[config.mk]
export PLATFORM = asap7
export DESIGN_NAME = b002_encoder
export DESIGN_NICKNAME = d
export VERILOG_FILES = /design/src/rtl/b002_encoder.sv
export SDC_FILE = /design/constraint.sdc
export NUM_CORES = 1
export LEC_CHECK = 0
export BUFFER_PORTS_ARGS = -buffer_cell BUFx2_ASAP7_75t_R
export CAP_MARGIN = 20
export CORE_UTILIZATION = 35
export CORNER = TC
export CTS_CLUSTER_DIAMETER = 40
export CTS_CLUSTER_SIZE = 28
export DETAILED_ROUTE_END_ITERATION = 6
export GPL_ROUTABILITY_DRIVEN = 1
export HOLD_SLACK_MARGIN = 2.0
export PLACE_DENSITY = 0.51
export SLEW_MARGIN = 30
export SYNTH_ARGS = -nofsm -noshare
export SYNTH_HDL_FRONTEND = slang
export SYNTH_SLANG_ARGS = --single-unit
[constraint.sdc]
# times in ps, capacitances in fF
create_clock -name clk_50MHz -period 1230 [get_ports clk_50MHz]
set_input_delay 246 -clock clk_50MHz [delete_from_list [all_inputs] [get_ports clk_50MHz]]
set_output_delay 246 -clock clk_50MHz [all_outputs]
set_load 2 [all_outputs]
[src/rtl/b002_encoder.sv]
// IRIG-B002 pulse-width time-code generator: one 100-bit frame per second from AXI-Stream.
// Optional external PPS alignment is enabled with B002_EXT_PPS_EN.
module b002_encoder #(
  parameter int BIT_PERIOD = 500000,
  parameter int WIDTH_0    = 100000,
  parameter int WIDTH_1    = 250000,
  parameter int WIDTH_P    = 400000,
  parameter int CNT_W      = 20
) (
  input  logic         clk_50MHz,
  input  logic         resetn,
  input  logic         enable,
  input  logic [99:0]  s_axis_tdata,
  input  logic         s_axis_tvalid,
  output logic         s_axis_tready,
  output logic         irig_out,
  output logic         frame_start,
  output logic [6:0]   bit_index,
  output logic         underrun
`ifdef B002_EXT_PPS_EN
  ,
  input  logic         pps_in,
  output logic         pps_err
`endif
);

  localparam logic [CNT_W-1:0] LP_BP_M1 = CNT_W'(BIT_PERIOD - 1);
  localparam logic [CNT_W-1:0] LP_W0    = CNT_W'(WIDTH_0);
  localparam logic [CNT_W-1:0] LP_W1    = CNT_W'(WIDTH_1);
  localparam logic [CNT_W-1:0] LP_WP    = CNT_W'(WIDTH_P);

`ifdef B002_EXT_PPS_EN
  typedef enum logic [1:0] {S_IDLE, S_RUN, S_WAIT_PPS} t_state;
`else
  typedef enum logic [1:0] {S_IDLE, S_RUN} t_state;
`endif

  t_state           r_state;
  logic [CNT_W-1:0] r_cnt;
  logic [6:0]       r_bit;
  logic [99:0]      r_hold;
  logic             r_hold_full;
  logic [99:0]      r_active;
  logic             r_irig;
  logic             r_frame_start;
  logic             r_underrun;

  logic             w_xfer;
  logic             w_bit_end;
  logic             w_last_bit;
  logic             w_boundary;
  logic [CNT_W-1:0] w_width;
  logic [CNT_W-1:0] w_cnt_inc;

  function automatic logic [CNT_W-1:0] f_width(input logic [6:0] k, input logic [99:0] frame);
    if ((k == 7'd0) || ((k % 7'd10) == 7'd9)) return LP_WP;
    else if (frame[k])                        return LP_W1;
    else                                      return LP_W0;
  endfunction

`ifdef B002_EXT_PPS_EN
  logic r_pps_meta;
  logic r_pps_sync;
  logic r_pps_prev;
  logic r_pps_err;
  logic w_pps_edge;

  always_ff @(posedge clk_50MHz or negedge resetn) begin
    if (!resetn) begin
      r_pps_meta <= 1'b0;
      r_pps_sync <= 1'b0;
      r_pps_prev <= 1'b0;
    end else begin
      r_pps_meta <= pps_in;
      r_pps_sync <= r_pps_meta;
      r_pps_prev <= r_pps_sync;
    end
  end

  assign w_pps_edge = r_pps_sync & ~r_pps_prev;
  assign pps_err    = r_pps_err;
`endif

  assign w_xfer     = s_axis_tvalid & ~r_hold_full;
  assign w_bit_end  = (r_cnt == LP_BP_M1);
  assign w_last_bit = (r_bit == 7'd99);
  assign w_width    = f_width(r_bit, r_active);
  assign w_cnt_inc  = r_cnt + 1'b1;

  always_comb begin
    w_boundary = 1'b0;
`ifdef B002_EXT_PPS_EN
    // A PPS edge in the low phase of bit 99 cuts that bit short and starts the frame.
    if ((r_state == S_WAIT_PPS) && w_pps_edge)
      w_boundary = 1'b1;
    else if ((r_state == S_RUN) && w_last_bit && enable && w_pps_edge && (r_cnt >= LP_WP))
      w_boundary = 1'b1;
`else
    if ((r_state == S_IDLE) && enable)
      w_boundary = 1'b1;
    else if ((r_state == S_RUN) && w_bit_end && w_last_bit && enable)
      w_boundary = 1'b1;
`endif
  end

  always_ff @(posedge clk_50MHz or negedge resetn) begin
    if (!resetn) begin
      r_state       <= S_IDLE;
      r_cnt         <= '0;
      r_bit         <= '0;
      r_hold        <= '0;
      r_hold_full   <= 1'b0;
      r_active      <= '0;
      r_irig        <= 1'b0;
      r_frame_start <= 1'b0;
      r_underrun    <= 1'b0;
`ifdef B002_EXT_PPS_EN
      r_pps_err     <= 1'b0;
`endif
    end else begin
      r_frame_start <= 1'b0;
      r_underrun    <= 1'b0;
`ifdef B002_EXT_PPS_EN
      r_pps_err     <= 1'b0;
`endif

      // A word arriving on the boundary cycle while empty is kept for the next frame.
      if (w_boundary && r_hold_full) begin
        r_active    <= r_hold;
        r_hold_full <= 1'b0;
      end else if (w_xfer) begin
        r_hold      <= s_axis_tdata;
        r_hold_full <= 1'b1;
      end
      if (w_boundary) r_underrun <= ~r_hold_full;

      if (w_boundary) begin
        r_state       <= S_RUN;
        r_cnt         <= '0;
        r_bit         <= '0;
        r_irig        <= 1'b1;
        r_frame_start <= 1'b1;
      end else begin
        case (r_state)
          S_IDLE: begin
            r_cnt  <= '0;
            r_bit  <= '0;
            r_irig <= 1'b0;
`ifdef B002_EXT_PPS_EN
            if (enable) r_state <= S_WAIT_PPS;
`endif
          end
`ifdef B002_EXT_PPS_EN
          S_WAIT_PPS: begin
            r_cnt  <= '0;
            r_bit  <= '0;
            r_irig <= 1'b0;
            if (!enable) r_state <= S_IDLE;
          end
`endif
          S_RUN: begin
`ifdef B002_EXT_PPS_EN
            r_pps_err <= w_pps_edge;
`endif
            if (w_bit_end) begin
              r_cnt <= '0;
              if (w_last_bit) begin
                r_bit  <= '0;
                r_irig <= 1'b0;
`ifdef B002_EXT_PPS_EN
                r_state <= enable ? S_WAIT_PPS : S_IDLE;
`else
                r_state <= S_IDLE;
`endif
              end else begin
                r_bit  <= r_bit + 7'd1;
                r_irig <= 1'b1;
              end
            end else begin
              r_cnt  <= w_cnt_inc;
              r_irig <= (w_cnt_inc < w_width);
            end
          end
          default: r_state <= S_IDLE;
        endcase
      end
    end
  end

  assign s_axis_tready = ~r_hold_full;
  assign irig_out      = r_irig;
  assign frame_start   = r_frame_start;
  assign bit_index     = r_bit;
  assign underrun      = r_underrun;

endmodule

==> flow_summary.rst, run 1 <==
.. list-table::
   :header-rows: 1

   * - Metric
     - Value
   * - Run status
     - finished clean
   * - GRT Residual Overflow
     - 0
   * - Netlist area before placement
     - 166 µm²
   * - Die boundary width
     - 23.8 µm
   * - Area of the multi-input gates
     - 70.5 µm²
   * - Vias in the first global route
     - 10.1k
   * - Count of synthesis-stage warnings from yosys
     - 1
   * - Synthesized area per cell
     - 0.156 µm²
   * - Worst Max-Slew Pin Slew
     - 215 ps
   * - Crit Path Category
     - flop to primary output
   * - Design area
     - 192 µm²
   * - Maximum number of pins on one net before global-route repair
     - 103
   * - Wire length of the first global-routing pass
     - 5.60 mm
   * - Clock tree from TritonCTS
     - built
   * - I/O pin cnt
     - 115
   * - Final weighted congestion in routability-driven placement
     - 0.550
   * - Critical Path RT
     - 984 ps
   * - Critical Path Start Type
     - flop
   * - Filler cell count in the final layout
     - 2434
   * - Count of input and output buffers
     - 114
   * - Min-delay worst type
     - flop to flop
   * - Slew Limit Headroom
     - 32.9%
   * - Vias/cell
     - 7.16
   * - Setup_tns
     - 0 ps
   * - Core Rows
     - 80
   * - Max IR drop VDD
     - 1480 µV
   * - Hold Fails Final Rpt
     - 0
   * - Antenna Cells
     - 0
   * - Cell-by-cell trace of the critical path
     - BUFx6f > BUFx3 > INVx1 > BUFx3 > BUFx2
   * - Leak
     - 0.149 µW
   * - Category of the worst setup path capture point
     - primary output
   * - Clock sinks
     - 232
   * - Count of different cell masters after synthesis
     - 36
   * - Clock tree root buffer cell
     - BUFx8
   * - Setup Viol. Count Final
     - 0
   * - Post-CTS Hold Fix Bufs
     - 0
   * - Portion of the post-synthesis area used by sequential elements
     - 52.9%
   * - Clock latency on the worst-skew pair
     - 87 ps
   * - Critical path data arrival time
     - 401 ps
   * - Primary FF master, synth
     - DFFASRHQNx1
   * - Maxcap violations
     - 0
   * - Area of all sequential standard cells
     - 87.9 µm²
   * - Most numerous cell on the critical path
     - BUFx3
   * - Unrepaired setup endpoints after global routing
     - no
   * - Level count of the clock H-tree
     - 1
   * - Height of the die
     - 23.8 µm
   * - DR DRC count
     - 0
   * - Proportion of layout cells with a drive suffix above 1
     - 19.6%
   * - CP max-delay cell
     - DFFASRHQNx1
   * - Remaining antenna violation count after routing
     - 0
   * - Most frequent cells in the layout
     - 232 x DFFASRHQNx1, 232 x TIEHIx1, 129 x AND3x1
   * - HPWL after DPL
     - 2.44 mm
   * - Routed wire per std cell
     - 2.36 µm
   * - Syn-to-layout area delta
     - 15.3%
   * - Tcrit/Tclk final
     - 52.6%
   * - Clock slew at the register clock pins of the worst setup and hold paths
     - 22 ps
   * - Starting Density
     - 35.4%
   * - Total iterations of the first detailed-routing run
     - 4
   * - Number of post-CTS setup repair buffers
     - 0
   * - Aggregate global-route resource usage
     - 7.62%
   * - Crit path largest cell delay
     - 93 ps
   * - Clock skew
     - 10.0 ps
   * - Crit path time final
     - 647 ps
   * - Area enclosed by the die boundary
     - 566 µm²
   * - Number of buffer and inverter instances along the worst setup path
     - 5
   * - Pwr per Cell Area
     - 2190 nW/µm²
   * - Area after detailed placement
     - 186 µm²
   * - Total number of vias
     - 10.9k
   * - Final #Nets
     - 1462
   * - Final Max Tran Viols
     - 0
   * - Max Clock Freq
     - 1.54 GHz
   * - Number of DRC markers in iteration 0
     - 315
   * - Cell type group with the largest total delay on the critical path
     - buffers and inverters
   * - Mapped Cells
     - 1063
   * - DRT Wirelength
     - 3.58 mm
   * - Core box area
     - 470 µm²
   * - Maximum fanout along the worst path
     - 42
   * - Number of clock buffers inserted by TritonCTS
     - 12
   * - Register bit count reported by yosys
     - 232
   * - Buffer levels on the longest clock path
     - 3
   * - Share of the core filled with cells in the final layout
     - 40.8%
   * - Post-synthesis async set-or-reset flop share
     - 100%
   * - Post-CTS resize count
     - 0
-- logic make-up after synthesis --
kind of cell,count (synthesis),synth area share [%]
buffers and inverters,119,4.67
AO/OA/AOI/OAI,303,19.6
XOR/XNOR,16,1.55
adder cells (fa/ha/maj),1,0.0789
AND/OR/NAND/NOR,391,21.1
other,1,0.0263
flip-flops,232,52.9
-- per-layer routing --
layer  GRT usage, %  vias up  wire [µm]
M7                0        -          0
M6                0        0          0
M5             1.33        0        105
M4             1.74       86        217
M3             15.7      434       1790
M2             18.6     6333       1470
M1                -     4009          -
-- path summary, 6_finish.rpt --
kind	to	depth (start not counted)	startpoint	slack (ps)
worst max-delay path	bit_index[0]	5	bit_index[0]$_DFFE_PN0P_	583
worst min-delay path	r_active[97]$_DFFE_PN0P_	1	r_active[97]$_DFFE_PN0P_	56
worst max register to register	irig_out$_DFF_PN0_	12	bit_index[0]$_DFFE_PN0P_	663
worst min register to register	r_active[97]$_DFFE_PN0P_	1	r_active[97]$_DFFE_PN0P_	56
max in group asynchronous	r_hold[17]$_DFFE_PN0P_	3	resetn	872
min in group asynchronous	r_cnt[9]$_DFF_PN0_	1	resetn	155
-- layout make-up --
cell class / count / area share (%)
sequential: 232 / 45.9
tap: 160 / 2.43
inverter: 36 / 0.837
multi-input combinational: 711 / 36.8
clock buffer: 12 / 1.78
tie: 232 / 5.30
clock inverter: 2 / 0.426
timing repair buffer: 133 / 6.55
-- cell usage after synthesis (all sizes together), types with 7 or more instances --
master | instances | share of area [%]
AND2 | 36 | 1.9
OAI21 | 9 | 0.63
AND3 | 129 | 6.8
BUF | 83 | 3.7
AO21 | 127 | 6.7
AOI21 | 103 | 7.2
DFFASRHQN | 232 | 53
OR5 | 9 | 0.63
AND4 | 7 | 0.43
XNOR2 | 10 | 0.96
OA211 | 29 | 2.0
OR2 | 13 | 0.68
NOR2 | 118 | 6.2
INV | 36 | 0.95
OA21 | 11 | 0.68
OR3 | 17 | 0.89
NAND2 | 50 | 2.7
-- state kept, by name, indices dropped and copies added, names as in the netlist --
register and flops:
r_hold_full 1, underrun 1, frame_start 1, r_hold 100, r_active 100, bit_index 7, r_cnt 20, irig_out 1
r_state 1
-- per-stage QoR --
stage	std cells	setup slack, ps	hold WS [ps]	total power [µW]
2_1_floorplan	1294	799	54.7	270
3_3_place_gp	1495	623	57.2	284
3_5_place_dp	1499	621	57.7	285
4_1_cts	1513	530	57.2	422
5_1_grt	1518	562	58.5	433
6_report	1518	583	56.5	419
-- where the power goes --
group | total, µW | internal [µW] | switching [µW]
Clock | 140 | 61.8 | 77.8
Sequential | 225 | 209 | 16.3
Combinational | 54.7 | 30.0 | 24.6
Total | 419 | 300 | 119
No activity file was read; power rests on OpenSTA's default activity.
==> run 2, diff against run 1 <==
PLACE_DENSITY = 0.53   (was 0.51)
clock period = 540 ps   (was 1230 ps; I/O delays follow)
==> run 2 against run 1 <==
Routed wire length grew 0.45%. Die area did not move. Design area hardly changed. Register-to-register slack lost 600 ps. Power rose by 130%. Worst hold slack lost 28 ps. Sequential cell count stayed put. Worst setup slack worse by 520 ps. Final cell count is 0.53% higher. Largest cell class unchanged. Highest routed layer unchanged.
==> flow_summary.rst, run 2 (synthesized netlist as in run 1, its figures left out) <==
.. list-table::
   :header-rows: 1

   * - Metric
     - Value
   * - Run status
     - finished clean
   * - Switching pwr
     - 266 µW
   * - Clock skew
     - 9.01 ps
   * - Leak
     - 0.149 µW
   * - DRT Wirelength
     - 3.60 mm
   * - Internal power summed over all cells
     - 694 µW
   * - Clock tree root buffer cell
     - BUFx8
   * - Number of post-CTS setup repair buffers
     - 0
   * - Clock slew at the register clock pins of the worst setup and hold paths
     - 24 ps
   * - Critical Path Start Type
     - flop
   * - Worst Max-Slew Pin Slew
     - 161 ps
   * - Most frequent cells in the layout
     - 232 x DFFASRHQNx1, 232 x TIEHIx1, 129 x AND3x1
   * - GRT Residual Overflow
     - 0
   * - Max Clock Freq
     - 2.11 GHz
   * - Level count of the clock H-tree
     - 1
   * - Clock share of power
     - 33.7%
   * - Clock latency on the worst-skew pair
     - 83 ps
   * - Category of the worst setup path capture point
     - flop
   * - Core Rows
     - 80
   * - Buffer levels on the longest clock path
     - 3
   * - Vias/cell
     - 7.14
   * - Crit path largest cell delay
     - 88 ps
   * - Critical Path RT
     - 611 ps
   * - Count of input and output buffers
     - 114
   * - Setup_tns
     - 0 ps
   * - Wire length of the first global-routing pass
     - 5.59 mm
   * - Height of the die
     - 23.8 µm
   * - Combinational group share of total power
     - 12.9%
   * - Critical path data arrival time
     - 546 ps
   * - Registers with the most flip-flops
     - r_active: 100 flops, r_hold: 100 flops, r_cnt: 20 flops
   * - Max IR drop VDD
     - 2150 µV
   * - Antenna Cells
     - 0
   * - Post-CTS Hold Fix Bufs
     - 0
   * - Sw Ratio
     - 27.7%
   * - Tcrit/Tclk final
     - 87.8%
   * - Cell-by-cell trace of the critical path
     - AND4x1 > AND5x1 > NAND2x1 > OR3x1 > NAND2x2 > AND3x1 > BUFx6f > BUFx24 > AND3x1 > AOI21x1
   * - Final weighted congestion in routability-driven placement
     - 0.544
   * - Routed wire per std cell
     - 2.36 µm
   * - Min-delay worst type
     - input port to asynchronous set/reset pin
   * - Proportion of power drawn by flip-flops and latches
     - 53.4%
   * - Number of clock buffers inserted by TritonCTS
     - 12
   * - Syn-to-layout area delta
     - 15.2%
   * - Slew Limit Headroom
     - 49.6%
   * - Die boundary width
     - 23.8 µm
   * - HPWL after DPL
     - 2.45 mm
   * - Area enclosed by the die boundary
     - 566 µm²
   * - Number of DRC markers in iteration 0
     - 305
   * - I/O pin cnt
     - 115
   * - Total number of vias
     - 10.9k
   * - Worst slack on hold paths
     - 28.7 ps
   * - CP max-delay cell
     - DFFASRHQNx1
   * - Remaining antenna violation count after routing
     - 0
   * - Maximum fanout along the worst path
     - 62
   * - Clock sinks
     - 232
   * - Most numerous cell on the critical path
     - AND3x1
   * - Setup Viol. Count Final
     - 0
   * - Starting Density
     - 35.4%
   * - Crit path time final
     - 474 ps
   * - Vias in the first global route
     - 10.2k
   * - Hold Fails Final Rpt
     - 0
   * - Total iterations of the first detailed-routing run
     - 3
   * - Pwr per Cell Area
     - 5010 nW/µm²
   * - Proportion of layout cells with a drive suffix above 1
     - 20.1%
   * - Final Max Tran Viols
     - 0
   * - Unrepaired setup endpoints after global routing
     - no
   * - Clock tree from TritonCTS
     - built
   * - DR DRC count
     - 0
   * - Crit Path Category
     - flop to flop
   * - Final #Nets
     - 1470
   * - Maximum number of pins on one net before global-route repair
     - 132
   * - Core box area
     - 470 µm²
   * - Post-CTS resize count
     - 0
   * - Maxcap violations
     - 0
   * - Aggregate global-route resource usage
     - 7.57%
run 2: final cells by class:
type | instances | area [µm²]
flip-flops and latches | 232 | 87.9
inverters | 36 | 1.60
clock buffers | 13 | 3.73
tie cells | 232 | 10.1
well taps | 160 | 4.67
multi-input cells | 711 | 70.5
fillers | 2377 | 278
clock inverters | 1 | 0.437
repair buffers | 141 | 12.6
run 2: per-stage QoR:
stage | instance area [µm²] | utilization (%) | setup slack [ps] | std cells | power [µW]
5_1_grt | 192 | 40.8 | 49.2 | 1526 | 991
3_5_place_dp | 186 | 39.6 | 82.2 | 1509 | 647
2_1_floorplan | 176 | - | 109 | 1294 | 615
3_3_place_gp | 186 | 39.6 | 88.4 | 1509 | 647
6_report | 192 | 40.8 | 65.7 | 1526 | 960
4_1_cts | 190 | 40.5 | 77.7 | 1523 | 967
run 2: final timing paths:
check                                               from                  endpoint  slack (ps)  depth (start not counted)
min in group clk_50MHz                  s_axis_tdata[82]    r_hold[82]$_DFFE_PN0P_          40                          2
worst max-delay path                  r_cnt[5]$_DFF_PN0_  r_active[48]$_DFFE_PN0P_          66                         10
max in group asynchronous                         resetn  r_active[72]$_DFFE_PN0P_         312                          3
worst max register to register        r_cnt[5]$_DFF_PN0_  r_active[48]$_DFFE_PN0P_          66                         10
worst min-delay path                              resetn        r_cnt[6]$_DFF_PN0_          29                          1
worst min register to register  r_active[96]$_DFFE_PN0P_  r_active[96]$_DFFE_PN0P_          56                          1
run 2: worst max-delay path, delay by kind of cell, from the launching register on:
kind | cells | cell delay (ps)
buffers and inverters | 2 | 78
flip-flops | 1 | 88
AND/OR/NAND/NOR | 7 | 240
AO/OA/AOI/OAI | 1 | 11
run 2: power groups by stage:
stage / Sequential [µW] / Clock [µW] / Combinational, µW
after floorplan: 514 / 0 / 101
after global placement: 524 / 0 / 123
after detailed placement: 524 / 0 / 123
after CTS: 513 / 330 / 123
after global routing: 515 / 344 / 132
final: 512 / 323 / 124
run 2: metal layers:
| layer | track usage [%] | share of wire (%) | routed length (µm) | vias to the layer above |
|---|---|---|---|---|
| M1 | - | - | - | 4025 |
| M2 | 18.0 | 40 | 1430 | 6289 |
| M3 | 15.9 | 51 | 1820 | 477 |
| M4 | 1.43 | 6.3 | 228 | 98 |
| M5 | 1.61 | 3.4 | 124 | 0 |
| M6 | 0 | 0 | 0 | 0 |
| M7 | 0 | 0 | 0 | - |
==> run 3, diff against run 2 <==
PLACE_DENSITY = not set   (was 0.53)
PLACE_DENSITY_LB_ADDON = 0.08   (was not set)
==> run 3 against run 2 <==
Worst setup slack worse by 22 ps. Register-to-register slack worse by 22 ps. Critical path type unchanged. Clock power hardly changed. Sequential share of layout area is 0.12 points higher. Sequential power hardly changed. Clock-buffer cell count stayed put. Clock skew is 1.4 ps lower. Critical path depth stayed put. Sequential cell count stayed put. Fmax is 4.5% lower. Routed wire length is 1.1% higher. Final cell count hardly changed.
==> flow_summary.rst, run 3 (synthesized netlist as in run 1, its figures left out) <==
.. list-table::
   :header-rows: 1

   * - Metric
     - Value
   * - Run status
     - finished clean
   * - Clock slew at the register clock pins of the worst setup and hold paths
     - 18 ps
   * - Height of the die
     - 23.8 µm
   * - Clock skew
     - 7.64 ps
   * - Category of the worst setup path capture point
     - flop
   * - Remaining antenna violation count after routing
     - 0
   * - I/O pin cnt
     - 115
   * - Starting Density
     - 35.4%
   * - Unrepaired setup endpoints after global routing
     - no
   * - Level count of the clock H-tree
     - 1
   * - Final Max Tran Viols
     - 0
   * - Die boundary width
     - 23.8 µm
   * - Area enclosed by the die boundary
     - 566 µm²
   * - Total number of vias
     - 10.9k
   * - Antenna Cells
     - 0
   * - Number of post-CTS setup repair buffers
     - 0
   * - Maximum fanout along the worst path
     - 61
   * - Area after detailed placement
     - 186 µm²
   * - Proportion of layout cells with a drive suffix above 1
     - 20.1%
   * - Post-CTS Hold Fix Bufs
     - 0
   * - Routed wire per std cell
     - 2.38 µm
   * - Aggregate global-route resource usage
     - 7.69%
   * - Maxcap violations
     - 0
   * - Instance count after placement with tap cells included
     - 1511
   * - Critical path data arrival time
     - 567 ps
   * - Min-delay worst type
     - input port to asynchronous set/reset pin
   * - Critical Path RT
     - 610 ps
   * - Design area
     - 191 µm²
   * - Maximum number of pins on one net before global-route repair
     - 104
   * - Final weighted congestion in routability-driven placement
     - 0.564
   * - Leak
     - 0.147 µW
   * - DR DRC count
     - 0
   * - Core box area
     - 470 µm²
   * - Final #Nets
     - 1471
   * - Pwr per Cell Area
     - 5030 nW/µm²
   * - Wire length of the first global-routing pass
     - 5.65 mm
   * - Crit path time final
     - 496 ps
   * - DRT Wirelength
     - 3.64 mm
   * - Setup_tns
     - 0 ps
   * - M3 track demand over resource
     - 15.4%
   * - Total iterations of the first detailed-routing run
     - 3
   * - Post-route non-filler standard cell count
     - 1527
   * - Hold Fails Final Rpt
     - 0
   * - Core Rows
     - 80
   * - Tcrit/Tclk final
     - 91.9%
   * - Buffer levels on the longest clock path
     - 3
   * - Post-CTS resize count
     - 0
   * - Setup Viol. Count Final
     - 0
   * - Syn-to-layout area delta
     - 14.9%
   * - GRT Residual Overflow
     - 0
   * - Number of DRC markers in iteration 0
     - 247
   * - Registers with the most flip-flops
     - r_active: 100 flops, r_hold: 100 flops, r_cnt: 20 flops
   * - Count of input and output buffers
     - 114
   * - Vias in the first global route
     - 10.1k
   * - Worst Max-Slew Pin Slew
     - 201 ps
   * - Clock tree root buffer cell
     - BUFx8
   * - Critical Path Start Type
     - flop
   * - Most frequent cells in the layout
     - 232 x DFFASRHQNx1, 232 x TIEHIx1, 129 x AND3x1
   * - Slew Limit Headroom
     - 37.1%
   * - M2 capacity usage during global routing
     - 19.5%
   * - Clock sinks
     - 232
   * - Most used routing layer
     - M2
   * - M4 GRT Util
     - 1.46%
   * - Max Clock Freq
     - 2.01 GHz
   * - Filler cell count in the final layout
     - 2391
   * - Vias/cell
     - 7.15
   * - Clock tree from TritonCTS
     - built
   * - Max IR drop VDD
     - 3370 µV
   * - HPWL after DPL
     - 2.47 mm
   * - Number of clock buffers inserted by TritonCTS
     - 12
   * - Clock latency on the worst-skew pair
     - 83 ps
   * - Crit Path Category
     - flop to flop
## run 3: changes by cell type in the layout (fill, tap and decap cells not counted), sizes merged
cell,previous run,this run
BUF,154,155
## run 3: path summary, 6_finish.rpt
check	start	to	slack (ps)	depth (start not counted)
setup reg to reg	r_cnt[5]$_DFF_PN0_	r_active[64]$_DFFE_PN0P_	44	10
setup / recovery	r_cnt[5]$_DFF_PN0_	r_active[64]$_DFFE_PN0P_	44	10
hold reg to reg	r_active[78]$_DFFE_PN0P_	r_active[78]$_DFFE_PN0P_	57	1
max in group asynchronous	resetn	r_active[26]$_DFFE_PN0P_	355	3
min in group clk_50MHz	s_axis_tdata[37]	r_hold[37]$_DFFE_PN0P_	43	2
hold / removal	resetn	r_cnt[7]$_DFF_PN0_	24	1
## run 3: metal layers
metal	share of wire [%]	wire length, µm	vias up
M1	-	-	4028
M2	43	1570	6410
M3	49	1770	413
M4	5.5	200	72
M5	2.7	98	0
M6	0	0	0
M7	0	0	-
## run 3: power by group
group	switching, µW	total, µW	internal, µW
sequential	37.8	513	475
combinational	56.2	124	67.8
clock	173	323	151
## run 3: layout make-up
class	instances	area [µm²]	area share [%]
Multi-Input combinational cell	711	70.5	36.9
Sequential cell	232	87.9	46.0
Inverter	36	1.60	0.839
Clock inverter	1	0.437	0.229
Timing Repair Buffer	142	12.1	6.31
Tap cell	160	4.67	2.44
Clock buffer	13	3.73	1.95
Tie cell	232	10.1	5.31
## run 3: worst max-delay path: stages (launching register included)
cell and delay, ps:
DFFASRHQNx1 87, AND4x1 38, AND5x1 43, NAND2x1 16
OR3x1 41, NAND2x2 27, AND3x1 39, BUFx6f 34
BUFx24 46, AND3x1 40, AOI21x1 10
## run 3: stage by stage
step	setup WS, ps	utilization, %	hold slack [ps]	power [µW]
4_1_cts	78.0	40.5	24.4	969
5_1_grt	37.0	40.6	19.9	991
6_report	43.6	40.6	24.1	961
2_1_floorplan	109	-	54.7	615
3_5_place_dp	81.6	39.6	57.3	648
3_3_place_gp	85.2	39.6	57.0	648
